$ cat config.mk
export PLATFORM = asap7
export DESIGN_NAME = uart_tx_arbiter
export DESIGN_NICKNAME = d
export VERILOG_FILES = /design/src/rtl/uart_tx_arbiter.sv
export SDC_FILE = /design/constraint.sdc
export NUM_CORES = 1
export LEC_CHECK = 0
export BUFFER_PORTS_ARGS = -buffer_cell BUFx4_ASAP7_75t_R
export CORE_UTILIZATION = 54
export CORNER = TC
export CTS_BUF_LIST = BUFx8_ASAP7_75t_R
export DETAILED_ROUTE_END_ITERATION = 7
export PLACE_DENSITY_LB_ADDON = 0.1
export SLEW_MARGIN = 10
export SYNTH_ARGS = -nofsm -noshare
export SYNTH_HDL_FRONTEND = slang
export SYNTH_SLANG_ARGS = --single-unit
$ cat constraint.sdc
# times in ps, capacitances in fF
create_clock -name clk -period 450 [get_ports clk]
set_input_delay 45 -clock clk [delete_from_list [all_inputs] [get_ports clk]]
set_output_delay 45 -clock clk [all_outputs]
set_load 0.5 [all_outputs]
$ cat src/rtl/uart_tx_arbiter.sv
// Round-robin arbiter sharing one 32-bit UART transmitter among NREQ level requesters.
// Optional WAIT_DONE watchdog and tx_err port are enabled by defining UART_ARB_TIMEOUT_EN.
module uart_tx_arbiter #(
  parameter int NREQ      = 4,
  parameter int BUSY_WAIT = 16
`ifdef UART_ARB_TIMEOUT_EN
  , parameter int TIMEOUT = 2**20
`endif
) (
  input  logic                 clk,
  input  logic                 reset,
  input  logic [NREQ-1:0]      req,
  input  logic [32*NREQ-1:0]   req_data,
  output logic [NREQ-1:0]      grant,
  output logic [NREQ-1:0]      ack,
  output logic                 busy,
  output logic [31:0]          tx_dato,
  output logic                 tx_start,
`ifdef UART_ARB_TIMEOUT_EN
  output logic                 tx_err,
`endif
  input  logic                 tx_listo
);

  localparam int PW = (NREQ > 1) ? $clog2(NREQ) : 1;
`ifdef UART_ARB_TIMEOUT_EN
  localparam int CNT_MAX = (TIMEOUT > BUSY_WAIT) ? TIMEOUT : BUSY_WAIT;
`else
  localparam int CNT_MAX = BUSY_WAIT;
`endif
  localparam int CW = $clog2(CNT_MAX + 1);

  typedef enum logic [2:0] {IDLE, START, WAIT_BUSY, WAIT_DONE, ACK} state_e;

  state_e          state_q, state_d;
  logic [PW-1:0]   ptr_q, ptr_d, win_q, win_d, pick;
  logic            found;
  logic [NREQ-1:0] grant_q, grant_d;
  logic [31:0]     dato_q, dato_d;
  logic [CW-1:0]   cnt_q, cnt_d;
  logic [31:0]     slot [NREQ];
`ifdef UART_ARB_TIMEOUT_EN
  logic            err_q, err_d;
`endif

  for (genvar g = 0; g < NREQ; g++) begin : g_slot
    assign slot[g] = req_data[32*g +: 32];
  end

  // Scan from the highest offset down so the request nearest ptr wins.
  always_comb begin
    pick  = '0;
    found = 1'b0;
    for (int i = NREQ-1; i >= 0; i--) begin
      if (req[PW'((int'(ptr_q) + i) % NREQ)]) begin
        pick  = PW'((int'(ptr_q) + i) % NREQ);
        found = 1'b1;
      end
    end
  end

  always_comb begin
    state_d = state_q;
    ptr_d   = ptr_q;
    win_d   = win_q;
    grant_d = grant_q;
    dato_d  = dato_q;
    cnt_d   = cnt_q;
`ifdef UART_ARB_TIMEOUT_EN
    err_d   = err_q;
`endif
    case (state_q)
      IDLE: begin
        if (found && tx_listo) begin
          win_d   = pick;
          grant_d = NREQ'(1) << pick;
          dato_d  = slot[pick];
          state_d = START;
        end
      end
      START: begin
        cnt_d   = '0;
        state_d = WAIT_BUSY;
      end
      WAIT_BUSY: begin
        if (!tx_listo) begin
          cnt_d   = '0;
          state_d = WAIT_DONE;
        end else if (cnt_q == CW'(BUSY_WAIT - 1)) begin
          // Transmitter never went busy: the start pulse was missed, re-issue it.
          cnt_d   = '0;
          state_d = START;
        end else begin
          cnt_d = cnt_q + 1'b1;
        end
      end
      WAIT_DONE: begin
`ifdef UART_ARB_TIMEOUT_EN
        err_d = 1'b0;
`endif
        if (tx_listo) begin
          grant_d = '0;
          state_d = ACK;
        end
`ifdef UART_ARB_TIMEOUT_EN
        else if (cnt_q == CW'(TIMEOUT - 1)) begin
          grant_d = '0;
          err_d   = 1'b1;
          state_d = ACK;
        end else begin
          cnt_d = cnt_q + 1'b1;
        end
`endif
      end
      ACK: begin
        ptr_d   = (win_q == PW'(NREQ - 1)) ? '0 : win_q + 1'b1;
        state_d = IDLE;
      end
      default: state_d = IDLE;
    endcase
  end

  always_ff @(posedge clk or posedge reset) begin
    if (reset) begin
      state_q <= IDLE;
      ptr_q   <= '0;
      win_q   <= '0;
      grant_q <= '0;
      dato_q  <= '0;
      cnt_q   <= '0;
`ifdef UART_ARB_TIMEOUT_EN
      err_q   <= 1'b0;
`endif
    end else begin
      state_q <= state_d;
      ptr_q   <= ptr_d;
      win_q   <= win_d;
      grant_q <= grant_d;
      dato_q  <= dato_d;
      cnt_q   <= cnt_d;
`ifdef UART_ARB_TIMEOUT_EN
      err_q   <= err_d;
`endif
    end
  end

  assign grant    = grant_q;
  assign tx_dato  = dato_q;
  assign busy     = (state_q != IDLE);
  assign tx_start = (state_q == START);
  assign ack      = (state_q == ACK) ? (NREQ'(1) << win_q) : '0;
`ifdef UART_ARB_TIMEOUT_EN
  assign tx_err   = (state_q == ACK) && err_q;
`endif

endmodule

==> results of run 1 <==
routing by layer:
layer  vias to the layer above  share of wire  global-route usage
M1                        1664              -                   -
M4                         105           0.16              0.0550
M2                        2173           0.30               0.244
M3                         396           0.45               0.213
M7                           -              0                   0
M6                           0              0                   0
M5                           0          0.091              0.0606
placed cells by master (no fill, tap or decap), types with 4 or more instances in the layout:
| cell type | count |
|---|---|
| BUFx4 | 176 |
| AND2x2 | 104 |
| INVx1 | 53 |
| DFFASRHQNx1 | 48 |
| TIEHIx1 | 48 |
| AO21x1 | 46 |
| OA21x2 | 36 |
| AO221x1 | 32 |
| AND3x1 | 10 |
| NOR2x1 | 7 |
| BUFx8 | 5 |
| AOI21x1 | 4 |
| OR3x1 | 4 |
logic make-up (layout without fill, tap and decap cells):
family	Yosys count	count (layout)	share of synthesized area
DFF	48	48	0.374
AOI/OAI and AO/OA	125	125	0.284
other	1	48	0.000899
buffers and inverters	78	241	0.0896
xor gates and xnor gates	2	2	0.00659
and+or+nand+nor	132	132	0.245
area by class of cell:
cell class                      count  share of cell area
Tie cell                           48              0.0300
Inverter                           54              0.0339
Sequential cell                    48               0.260
Timing Repair Buffer              179               0.261
Clock inverter                      3             0.00312
Multi-Input combinational cell    259               0.372
Tap cell                           68              0.0283
Clock buffer                        5              0.0125
power by group through the flow:
stage                     combinational [mW]  sequential, mW  clock [mW]
after floorplan                        0.331           0.225           0
after global placement                 0.448           0.229           0
after detailed placement               0.455           0.231           0
after CTS                              0.456           0.228      0.0848
after global routing                   0.476           0.231      0.0885
final                                  0.453           0.228      0.0842
Yosys cell counts:
library cell,number
AO21x1,46
OR2x2,1
BUFx3,7
XNOR2x2,2
BUFx2,15
BUFx6f,2
NAND2x1,1
AND4x1,1
INVx1,54
AO221x1,33
AND3x1,10
OA22x2,1
OA211x2,2
AOI221x1,1
NOR2x1,7
TIEHIx1,1
OR4x1,1
NAND3x2,1
DFFASRHQNx1,48
NOR2x2,1
AND2x2,104
AOI21x1,4
NOR3x1,1
OR3x1,4
AO22x1,1
OA21x2,36
OAI21x1,1
registers in the layout, indices dropped and copies added, names as in the netlist:
name	flops
cnt_q	5
win_q	2
ptr_q	2
grant	4
state_q	3
tx_dato	32
critical path, cell delays in order, from the launching register on:
cell         delay, ps
DFFASRHQNx1         86
AND3x1              41
NAND3x2             63
NOR2x2              85
OA21x2              42
AO221x1             32
stage by stage:
stage / utilization / std cells
final: 0.808 / 664
after global routing: 0.808 / 664
after CTS: 0.808 / 664
after detailed placement: 0.795 / 656
after global placement: 0.795 / 656
after floorplan: - / 433
final timing paths:
path,start,end,slack (ps),cells past startpoint
worst min register to register,cnt_q[0],cnt_q[0],64,1
worst max register to register,state_q[2],tx_dato[17],82,5
worst max-delay path,state_q[2],tx_dato[17],82,5
worst min-delay path,tx_listo,state_q[2],28,2
min in group asynchronous,reset,grant[0],40,2
max in group asynchronous,reset,cnt_q[0],351,2
==> flow_metrics.env, run 1 <==
export IMPL_dieWidth_um=11.5
export IMPL_dp_hpwl_um=989
export IMPL_setup_slack_ps=82.2
export IMPL_n_fill_cell=434
export IMPL_wl_per_cell_um=1.88
export IMPL_worstPathRequired_ps=494
export IMPL_syn_to_final_growth_pct=44.1
export IMPL_routed_wl_um=1250
export IMPL_clock_fmax_ghz=2.72
export IMPL_power_leakage_nw=57.9
export IMPL_design_area_um2=70.1
export IMPL_grt_pass1_vias=4138
export IMPL_finalCritPeriodShare=0.817
export IMPL_fin_total_pwr_mw=0.765
export IMPL_multi_input_area_um2=26.1
export IMPL_die_area_um2=132
export IMPL_drive_above_1_share=0.565
export IMPL_avgSynthCellArea_um2=0.126
export IMPL_ys_top_cells_by_area="DFFASRHQNx1, AND2x2, AO221x1, AO21x1, OA21x2"
export IMPL_synthDistinctLibCells=27
export IMPL_fin_skew_ps=2.78
export IMPL_clockBufferDepth=2
export IMPL_cts_hold_buf=0
export IMPL_num_vias=4338
export IMPL_post_cts_setup_buffers=0
export IMPL_detailedRoute_firstIterationViolations=110
export IMPL_register_area_um2=18.2
export IMPL_drt_m2_wl_um=373
export IMPL_finalCriticalPeriod_ps=368
export IMPL_syn_area_um2=48.6
export IMPL_num_rows=34
export IMPL_slew_headroom=0.277
export IMPL_io_pins=177
export IMPL_clk_pin_slew_worst_paths_ps=18
export IMPL_viasPerCell=6.53
export IMPL_synth_top_area_share=0.374
export IMPL_final_nets=730
export IMPL_worstPathArrival_ps=411
export IMPL_hold_viol_final=0
export IMPL_cts_tree="done"
export IMPL_core_area_um2=86.8
export IMPL_worstSetupStartpointType="flop"
export IMPL_grt_overflow=0
export IMPL_io_buffers=176
export IMPL_synth_seq_area_share=0.374
export IMPL_peakVddDrop_mv=3.87
export IMPL_crit_path_end_kind="flop"
export IMPL_first_pass_iters=4
export IMPL_cts_root_buf="BUFx8"
export IMPL_ctsResizeCount=0
export IMPL_grt_max_degree=49
export IMPL_tightest_slew_ps=231
export IMPL_whs_ps=27.6
export IMPL_grt_pass1_wl_um=1990
export IMPL_rsz0062_at_grt="no"
export IMPL_dr_wl_m3_um=555
export IMPL_p_seq_frac=0.298
export IMPL_antennaDiodeCount=0
export IMPL_hold_path_class="in -> reg"
export IMPL_grt_util_all_layers=0.115
export IMPL_dp_slack_ps=84.4
export IMPL_status="complete, no violations"
export IMPL_switching_share=0.345
export IMPL_tns_ps=0
export IMPL_p_int_mw=0.501
export IMPL_pwr_share_clk=0.110
export IMPL_htreeDepth=2
export IMPL_syn_inst=386
export IMPL_die_h_um=11.5
export IMPL_yosys_area_top_type="DFFASRHQNx1"
export IMPL_clock_sinks=48
export IMPL_drv_slew=0
export IMPL_yosys_warnings=1
export IMPL_cap_violations=0
export IMPL_crit_type="reg -> reg"
export IMPL_combPwrFrac=0.592
export IMPL_p_switching_mw=0.264
export IMPL_clkLatencyLatePin_ps=49
export IMPL_p_per_area_nw_per_um2=10900
export IMPL_cts_buffers=5
export IMPL_dpl_cell_area_um2=69.0
export IMPL_initial_core_util=0.561
export IMPL_wl_m4_um=203
export IMPL_drc_errors=0
export IMPL_crit_fanout=35
export IMPL_ys_seq_elements=48
export IMPL_ant_nets=0
export IMPL_setup_viol=0
export IMPL_place_gp_congestion=0.541
Note: power is estimated with default switching activity, not from simulation.
==> inputs of run 2 (changes only) <==
--- a/config.mk
+++ b/config.mk
@@ -5,8 +5,9 @@
 export SDC_FILE = /design/constraint.sdc
 export NUM_CORES = 1
 export LEC_CHECK = 0
+export ABC_AREA = 1
 export BUFFER_PORTS_ARGS = -buffer_cell BUFx4_ASAP7_75t_R
-export CORE_UTILIZATION = 54
+export CORE_UTILIZATION = 48
 export CORNER = TC
 export CTS_BUF_LIST = BUFx8_ASAP7_75t_R
 export DETAILED_ROUTE_END_ITERATION = 7
==> constraint.sdc (replaced) <==
# times in ps, capacitances in fF
create_clock -name clk -period 300 [get_ports clk]
set_input_delay 30 -clock clk [delete_from_list [all_inputs] [get_ports clk]]
set_output_delay 30 -clock clk [all_outputs]
set_load 0.5 [all_outputs]
==> run 2 against run 1 <==
  * The run now ends with negative setup slack unresolved
  * Sequential power grew 62%
  * Worst hold slack lost 13 ps
  * Die area grew 37%
==> flow_metrics.env, run 2 <==
export IMPL_fin_total_pwr_mw=2.22
export IMPL_routed_wl_um=1610
export IMPL_io_buffers=176
export IMPL_grt_overflow=0
export IMPL_setup_slack_ps=-48.9
export IMPL_setup_viol=38
export IMPL_syn_to_final_growth_pct=47.3
export IMPL_wl_m4_um=197
export IMPL_dr_wl_m3_um=770
export IMPL_dieWidth_um=13.4
export IMPL_wl_per_cell_um=1.79
export IMPL_hold_path_startpoint="tx_listo"
export IMPL_syn_inst=553
export IMPL_clkLatencyLatePin_ps=51
export IMPL_die_h_um=13.4
export IMPL_design_area_um2=92.3
export IMPL_drive_above_1_share=0.362
export IMPL_worstSetupStartpointType="flop"
export IMPL_num_vias=5530
export IMPL_grt_max_degree=49
export IMPL_clock_fmax_ghz=2.87
export IMPL_fin_skew_ps=3.43
export IMPL_status="finished with violations"
export IMPL_grt_util_all_layers=0.111
export IMPL_synth_async_reset_ratio=1.00
export IMPL_final_common_cell="BUFx4"
export IMPL_ys_flop_type="DFFASRHQNx1"
export IMPL_synth_xor_area_frac=0.00512
export IMPL_synth_comb_area_leader="compound AO/OA/AOI/OAI gates"
export IMPL_yosys_area_share_simple=0.258
export IMPL_r2r_cells=12
export IMPL_n_fill_cell=752
export IMPL_yosys_cell_count_top_type="INVx1"
export IMPL_cap_violations=0
export IMPL_cts_tree="done"
export IMPL_final_nets=951
export IMPL_violations="negative setup slack"
export IMPL_largest_reg_flops=32
export IMPL_layout_common_cells="BUFx4, INVx1, AOI21x1"
export IMPL_slew_headroom=0.308
export IMPL_cts_buffers=5
export IMPL_yosys_warnings=1
export IMPL_place_gp_congestion=0.548
export IMPL_synth_commonest_cells="INVx1, AOI21x1, NOR2x1"
export IMPL_r2r_setup_slack_ps=-49
export IMPL_antennaDiodeCount=0
export IMPL_whs_path_depth=3
export IMPL_crit_path_end_kind="flop"
export IMPL_synth_fa_ha_area_frac=0
export IMPL_synth_top_area_share=0.290
export IMPL_hold_path_class="in -> reg"
export IMPL_tightest_slew_ps=221
export IMPL_crit_start="ptr_q[0]"
export IMPL_io_pins=177
export IMPL_crit_type="reg -> reg"
export IMPL_finalCritPeriodShare=1.16
export IMPL_drt_m2_wl_um=552
export IMPL_clockBufferDepth=2
export IMPL_hold_viol_final=0
export IMPL_clk_pin_slew_worst_paths_ps=19
export IMPL_die_area_um2=180
export IMPL_crit_fanout=7
export IMPL_place_inst=873
export IMPL_synth_seq_area_share=0.290
export IMPL_core_area_um2=129
export IMPL_drv_slew=0
export IMPL_r2r_start="ptr_q[0]"
export IMPL_avgSynthCellArea_um2=0.113
export IMPL_dpl_cell_area_um2=87.2
export IMPL_yosys_area_top_type="DFFASRHQNx1"
export IMPL_cts_root_buf="BUFx8"
export IMPL_dp_hpwl_um=1250
export IMPL_grt_pass1_vias=5548
export IMPL_peakVddDrop_mv=7.81
export IMPL_r2r_end="tx_dato[18]"
export IMPL_finalCriticalPeriod_ps=349
export IMPL_grt_pass1_wl_um=2570
export IMPL_fin_cells=901
export IMPL_initial_core_util=0.485
export IMPL_power_leakage_nw=77.5
export IMPL_rsz0062_at_grt="yes"
export IMPL_ys_seq_elements=48
export IMPL_viasPerCell=6.14
export IMPL_worstPathArrival_ps=383
export IMPL_syn_area_um2=62.7
export IMPL_p_per_area_nw_per_um2=24000
export IMPL_ys_top_cells_by_area="DFFASRHQNx1, AOI21x1, INVx1, NOR2x1, NAND2x1"
export IMPL_num_rows=42
export IMPL_worstPathRequired_ps=335
export IMPL_first_pass_iters=4
export IMPL_worstHoldEndpoint="state_q[1]"
export IMPL_detailedRoute_firstIterationViolations=117
export IMPL_ant_nets=0
export IMPL_htreeDepth=2
export IMPL_synthDistinctLibCells=31
export IMPL_drc_errors=0
export IMPL_clock_sinks=48
export IMPL_synth_compound_area_frac=0.307
==> run 2: cell count changes after synthesis, sizes merged, moves of 13 or more <==
cell | before | now
INV | 54 | 127
OAI21 | 1 | 23
AOI21 | 4 | 101
AND2 | 104 | 10
AND3 | 10 | 23
NAND3 | 1 | 16
NOR2 | 8 | 51
OR2 | 1 | 16
NAND2 | 1 | 49
OA21 | 36 | 5
AO221 | 33 | 0
==> run 2: cell type report <==
cell class / instances / area (um2) / share of cell area
clock buffer: 6 / 1.05 / 0.0114
tie: 48 / 2.10 / 0.0227
inverter: 127 / 5.66 / 0.0613
multi-input combinational: 345 / 36.1 / 0.391
timing repair buffer: 241 / 26.7 / 0.289
sequential: 48 / 18.2 / 0.197
clock inverter: 2 / 0.117 / 0.00126
tap: 84 / 2.45 / 0.0265
==> run 2: worst max-delay path, cell delays in order (launching register included) <==
cell	delay, ps
DFFASRHQNx1	71
BUFx6f	27
XNOR2x2	39
NOR2x1	18
NOR2x1	18
AOI21x1	19
NAND2x2	16
BUFx6f	24
AND2x4	28
BUFx6f	25
NAND2x1	15
AOI21x1	14
AOI21x1	13
==> run 2: logic make-up (layout without fill, tap and decap cells) <==
logic type      count (synthesis)  in the layout
other cells                     1             48
simple gates                  168            168
flops                          48             48
compound gates                175            175
xor+xnor                        2              2
buf+inv                       159            376
==> run 2: how the worst max path moves through the flow <==
stage	to	slack [ps]	cells past startpoint
after floorplan	tx_dato[6]	-31	11
after global placement	tx_dato[0]	-47	10
after detailed placement	tx_dato[27]	-52	12
after CTS	tx_dato[25]	-47	13
after global routing	tx_dato[25]	-59	13
final	tx_dato[18]	-49	12
==> run 2: metal layers <==
layer  vias to the layer above  track usage
M1                        2203            -
M2                        2840        0.236
M3                         391        0.221
M4                          94       0.0508
M5                           2       0.0381
M6                           0            0
M7                           -            0
==> run 2: what timing repair did <==
| item | in CTS | in global routing |
|---|---|---|
| setup buffers | 10 | 6 |
| endpoints found under the setup margin | 38 | 39 |
| pin swaps | 7 | 5 |
| cloned | 4 | 0 |
| hold buffers | 0 | 0 |
| gates resized for setup | 23 | 11 |
==> run 2: stage by stage <==
step / hold slack [ps] / TNS (ps) / worst slack [ps] / utilization
after floorplan: 43.6 / -912 / -31.2 / -
after global placement: 64.2 / -1498 / -46.8 / 0.675
after detailed placement: 65.0 / -1713 / -52.5 / 0.675
after CTS: 14.2 / -1519 / -46.7 / 0.706
after global routing: 13.4 / -2022 / -58.9 / 0.715
final: 14.3 / -1665 / -48.9 / 0.715
==> run 2: where the power goes <==
| part | internal (mW) | total [mW] | switching, mW |
|---|---|---|---|
| Clock | 0.0698 | 0.136 | 0.0664 |
| Combinational | 0.830 | 1.72 | 0.885 |
| Sequential | 0.314 | 0.369 | 0.0548 |
| Total | 1.21 | 2.22 | 1.01 |
==> inputs of run 3 (changes only) <==
--- a/config.mk
+++ b/config.mk
@@ -5,9 +5,10 @@
 export SDC_FILE = /design/constraint.sdc
 export NUM_CORES = 1
 export LEC_CHECK = 0
-export ABC_AREA = 1
+export ABC_AREA = 0
 export BUFFER_PORTS_ARGS = -buffer_cell BUFx4_ASAP7_75t_R
-export CORE_UTILIZATION = 48
+export CAP_MARGIN = 20
+export CORE_UTILIZATION = 45
 export CORNER = TC
 export CTS_BUF_LIST = BUFx8_ASAP7_75t_R
 export DETAILED_ROUTE_END_ITERATION = 7
==> run 3 against run 2 <==
  * The run still ends with negative setup slack unresolved
  * Die area down 15%
  * Sequential share of layout area up 5.7 points
  * Worst hold slack worse by 1.2 ps
  * Flip-flop and latch count unchanged
  * Setup slack better by 49 ps
  * Core utilization down 4.2 points
  * Critical endpoint is now tx_dato[17]
  * Total power down 46%
  * Critical path depth down 5
  * Via count down 21%
  * Global-route usage down 0.96 points
==> flow_metrics.env, run 3 (synthesis results as in run 1) <==
export IMPL_clk_pin_slew_worst_paths_ps=20
export IMPL_core_area_um2=106
export IMPL_worstHoldEndpoint="state_q[2]"
export IMPL_setup_slack_ps=-0.224
export IMPL_largest_reg_flops=32
export IMPL_finalCriticalPeriod_ps=300
export IMPL_peakVddDrop_mv=7.05
export IMPL_r2r_cells=7
export IMPL_detailedRoute_firstIterationViolations=124
export IMPL_tightest_slew_ps=219
export IMPL_cap_violations=0
export IMPL_slew_headroom=0.316
export IMPL_crit_fanout=43
export IMPL_io_pins=177
export IMPL_first_pass_iters=4
export IMPL_die_h_um=12.4
export IMPL_tns_ps=-0.446
export IMPL_syn_to_final_growth_pct=47.2
export IMPL_rsz0062_at_grt="yes"
export IMPL_grt_max_degree=49
export IMPL_dp_slack_ps=9.43
export IMPL_whs_path_depth=2
export IMPL_ant_nets=0
export IMPL_worstPathRequired_ps=343
export IMPL_status="finished with violations"
export IMPL_final_nets=740
export IMPL_fin_cells=682
export IMPL_cts_tree="done"
export IMPL_cts_root_buf="BUFx8"
export IMPL_layout_common_cells="BUFx4, AND2x2, INVx1"
export IMPL_die_area_um2=154
export IMPL_hold_path_startpoint="tx_listo"
export IMPL_crit_type="reg -> reg"
export IMPL_r2r_end="tx_dato[17]"
export IMPL_worstSetupStartpointType="flop"
export IMPL_dpl_cell_area_um2=70.1
export IMPL_dieWidth_um=12.4
export IMPL_wl_per_cell_um=1.86
export IMPL_worstPathArrival_ps=343
export IMPL_p_per_area_nw_per_um2=16600
export IMPL_fin_skew_ps=3.92
export IMPL_drc_errors=0
export IMPL_final_common_cell="BUFx4"
export IMPL_routed_wl_um=1270
export IMPL_r2r_start="ptr_q[1]"
export IMPL_htreeDepth=2
export IMPL_grt_util_all_layers=0.102
export IMPL_design_area_um2=71.6
export IMPL_setup_viol=2
export IMPL_initial_core_util=0.457
export IMPL_hold_viol_final=0
export IMPL_clockBufferDepth=2
export IMPL_r2r_setup_slack_ps=-0.2
export IMPL_finalCritPeriodShare=1.00
export IMPL_violations="negative setup slack"
export IMPL_grt_pass1_vias=4316
export IMPL_grt_pass1_wl_um=2010
export IMPL_drt_m2_wl_um=410
export IMPL_clock_sinks=48
export IMPL_antennaDiodeCount=0
export IMPL_dr_wl_m3_um=551
export IMPL_grt_overflow=0
export IMPL_fin_util=0.673
export IMPL_dp_hpwl_um=971
export IMPL_clkLatencyLatePin_ps=51
export IMPL_cts_hold_buf=0
export IMPL_num_rows=38
export IMPL_wl_m4_um=204
export IMPL_whs_ps=13.1
export IMPL_viasPerCell=6.37
export IMPL_hold_path_class="in -> reg"
export IMPL_clock_fmax_ghz=3.33
export IMPL_power_leakage_nw=60.0
export IMPL_cts_buffers=5
export IMPL_io_buffers=176
export IMPL_place_gp_congestion=0.550
export IMPL_place_inst=672
export IMPL_crit_path_end_kind="flop"
export IMPL_drv_slew=0
export IMPL_fin_total_pwr_mw=1.19
export IMPL_num_vias=4342
export IMPL_drive_above_1_share=0.573
-- run 3: cell types whose count changed in the layout (fill, tap and decap cells not counted), moves of 9 or more --
cell     before  now
BUFx6f       23    2
NOR2x1       48    7
INVx1       123   53
AO221x1       0   32
OAI21x1      23    1
NAND2x1      44    1
AND2x2        7  104
OA21x2        5   36
OR2x2        16    1
BUFx3        28   10
BUFx12f       9    0
NAND3x1      16    0
AND3x1       23   10
AOI21x1     101    4
-- run 3: layout make-up --
class,instances,area (um2)
Fill cell,624,34.8
Multi-Input combinational cell,259,26.1
Timing Repair Buffer,189,19.3
Sequential cell,48,18.2
Inverter,54,2.38
Tap cell,76,2.22
Tie cell,48,2.10
Clock buffer,7,1.22
Clock inverter,1,0.0729
-- run 3: critical path, cell delays in order (launching register included) --
cell and delay, ps:
DFFASRHQNx1 66, AND2x2 27, AO21x1 25, AO221x2 40
BUFx10 30, AND2x2 34, OA21x2 23, AO221x1 30
-- run 3: worst max path at each step --
stage               start          end  cells after the start
5_1_grt        state_q[0]       ack[1]                      6
2_1_floorplan    ptr_q[1]  tx_dato[10]                      8
3_5_place_dp     ptr_q[1]   tx_dato[4]                      7
4_1_cts          ptr_q[1]  tx_dato[13]                      7
6_report         ptr_q[1]  tx_dato[17]                      7
3_3_place_gp     ptr_q[1]  tx_dato[10]                      7
-- run 3: per-layer routing --
metal	vias to the layer above	GRT usage	part of all wire
M2	2211	0.210	0.32
M7	-	0	0
M4	97	0.0592	0.16
M1	1684	-	-
M3	350	0.191	0.44
M6	0	0	0
M5	0	0.0457	0.078
-- run 3: power by group --
group / total, mW / switching (mW) / internal (mW)
sequential: 0.336 / 0.0422 / 0.293
clock: 0.145 / 0.0642 / 0.0805
combinational: 0.711 / 0.292 / 0.419
total: 1.19 / 0.399 / 0.792
-- run 3: repair_timing --
action,in CTS,in global routing
gates resized for setup,0,0
hold endpoints to repair,0,0
setup buffers,0,2
endpoints found under the setup margin,0,22
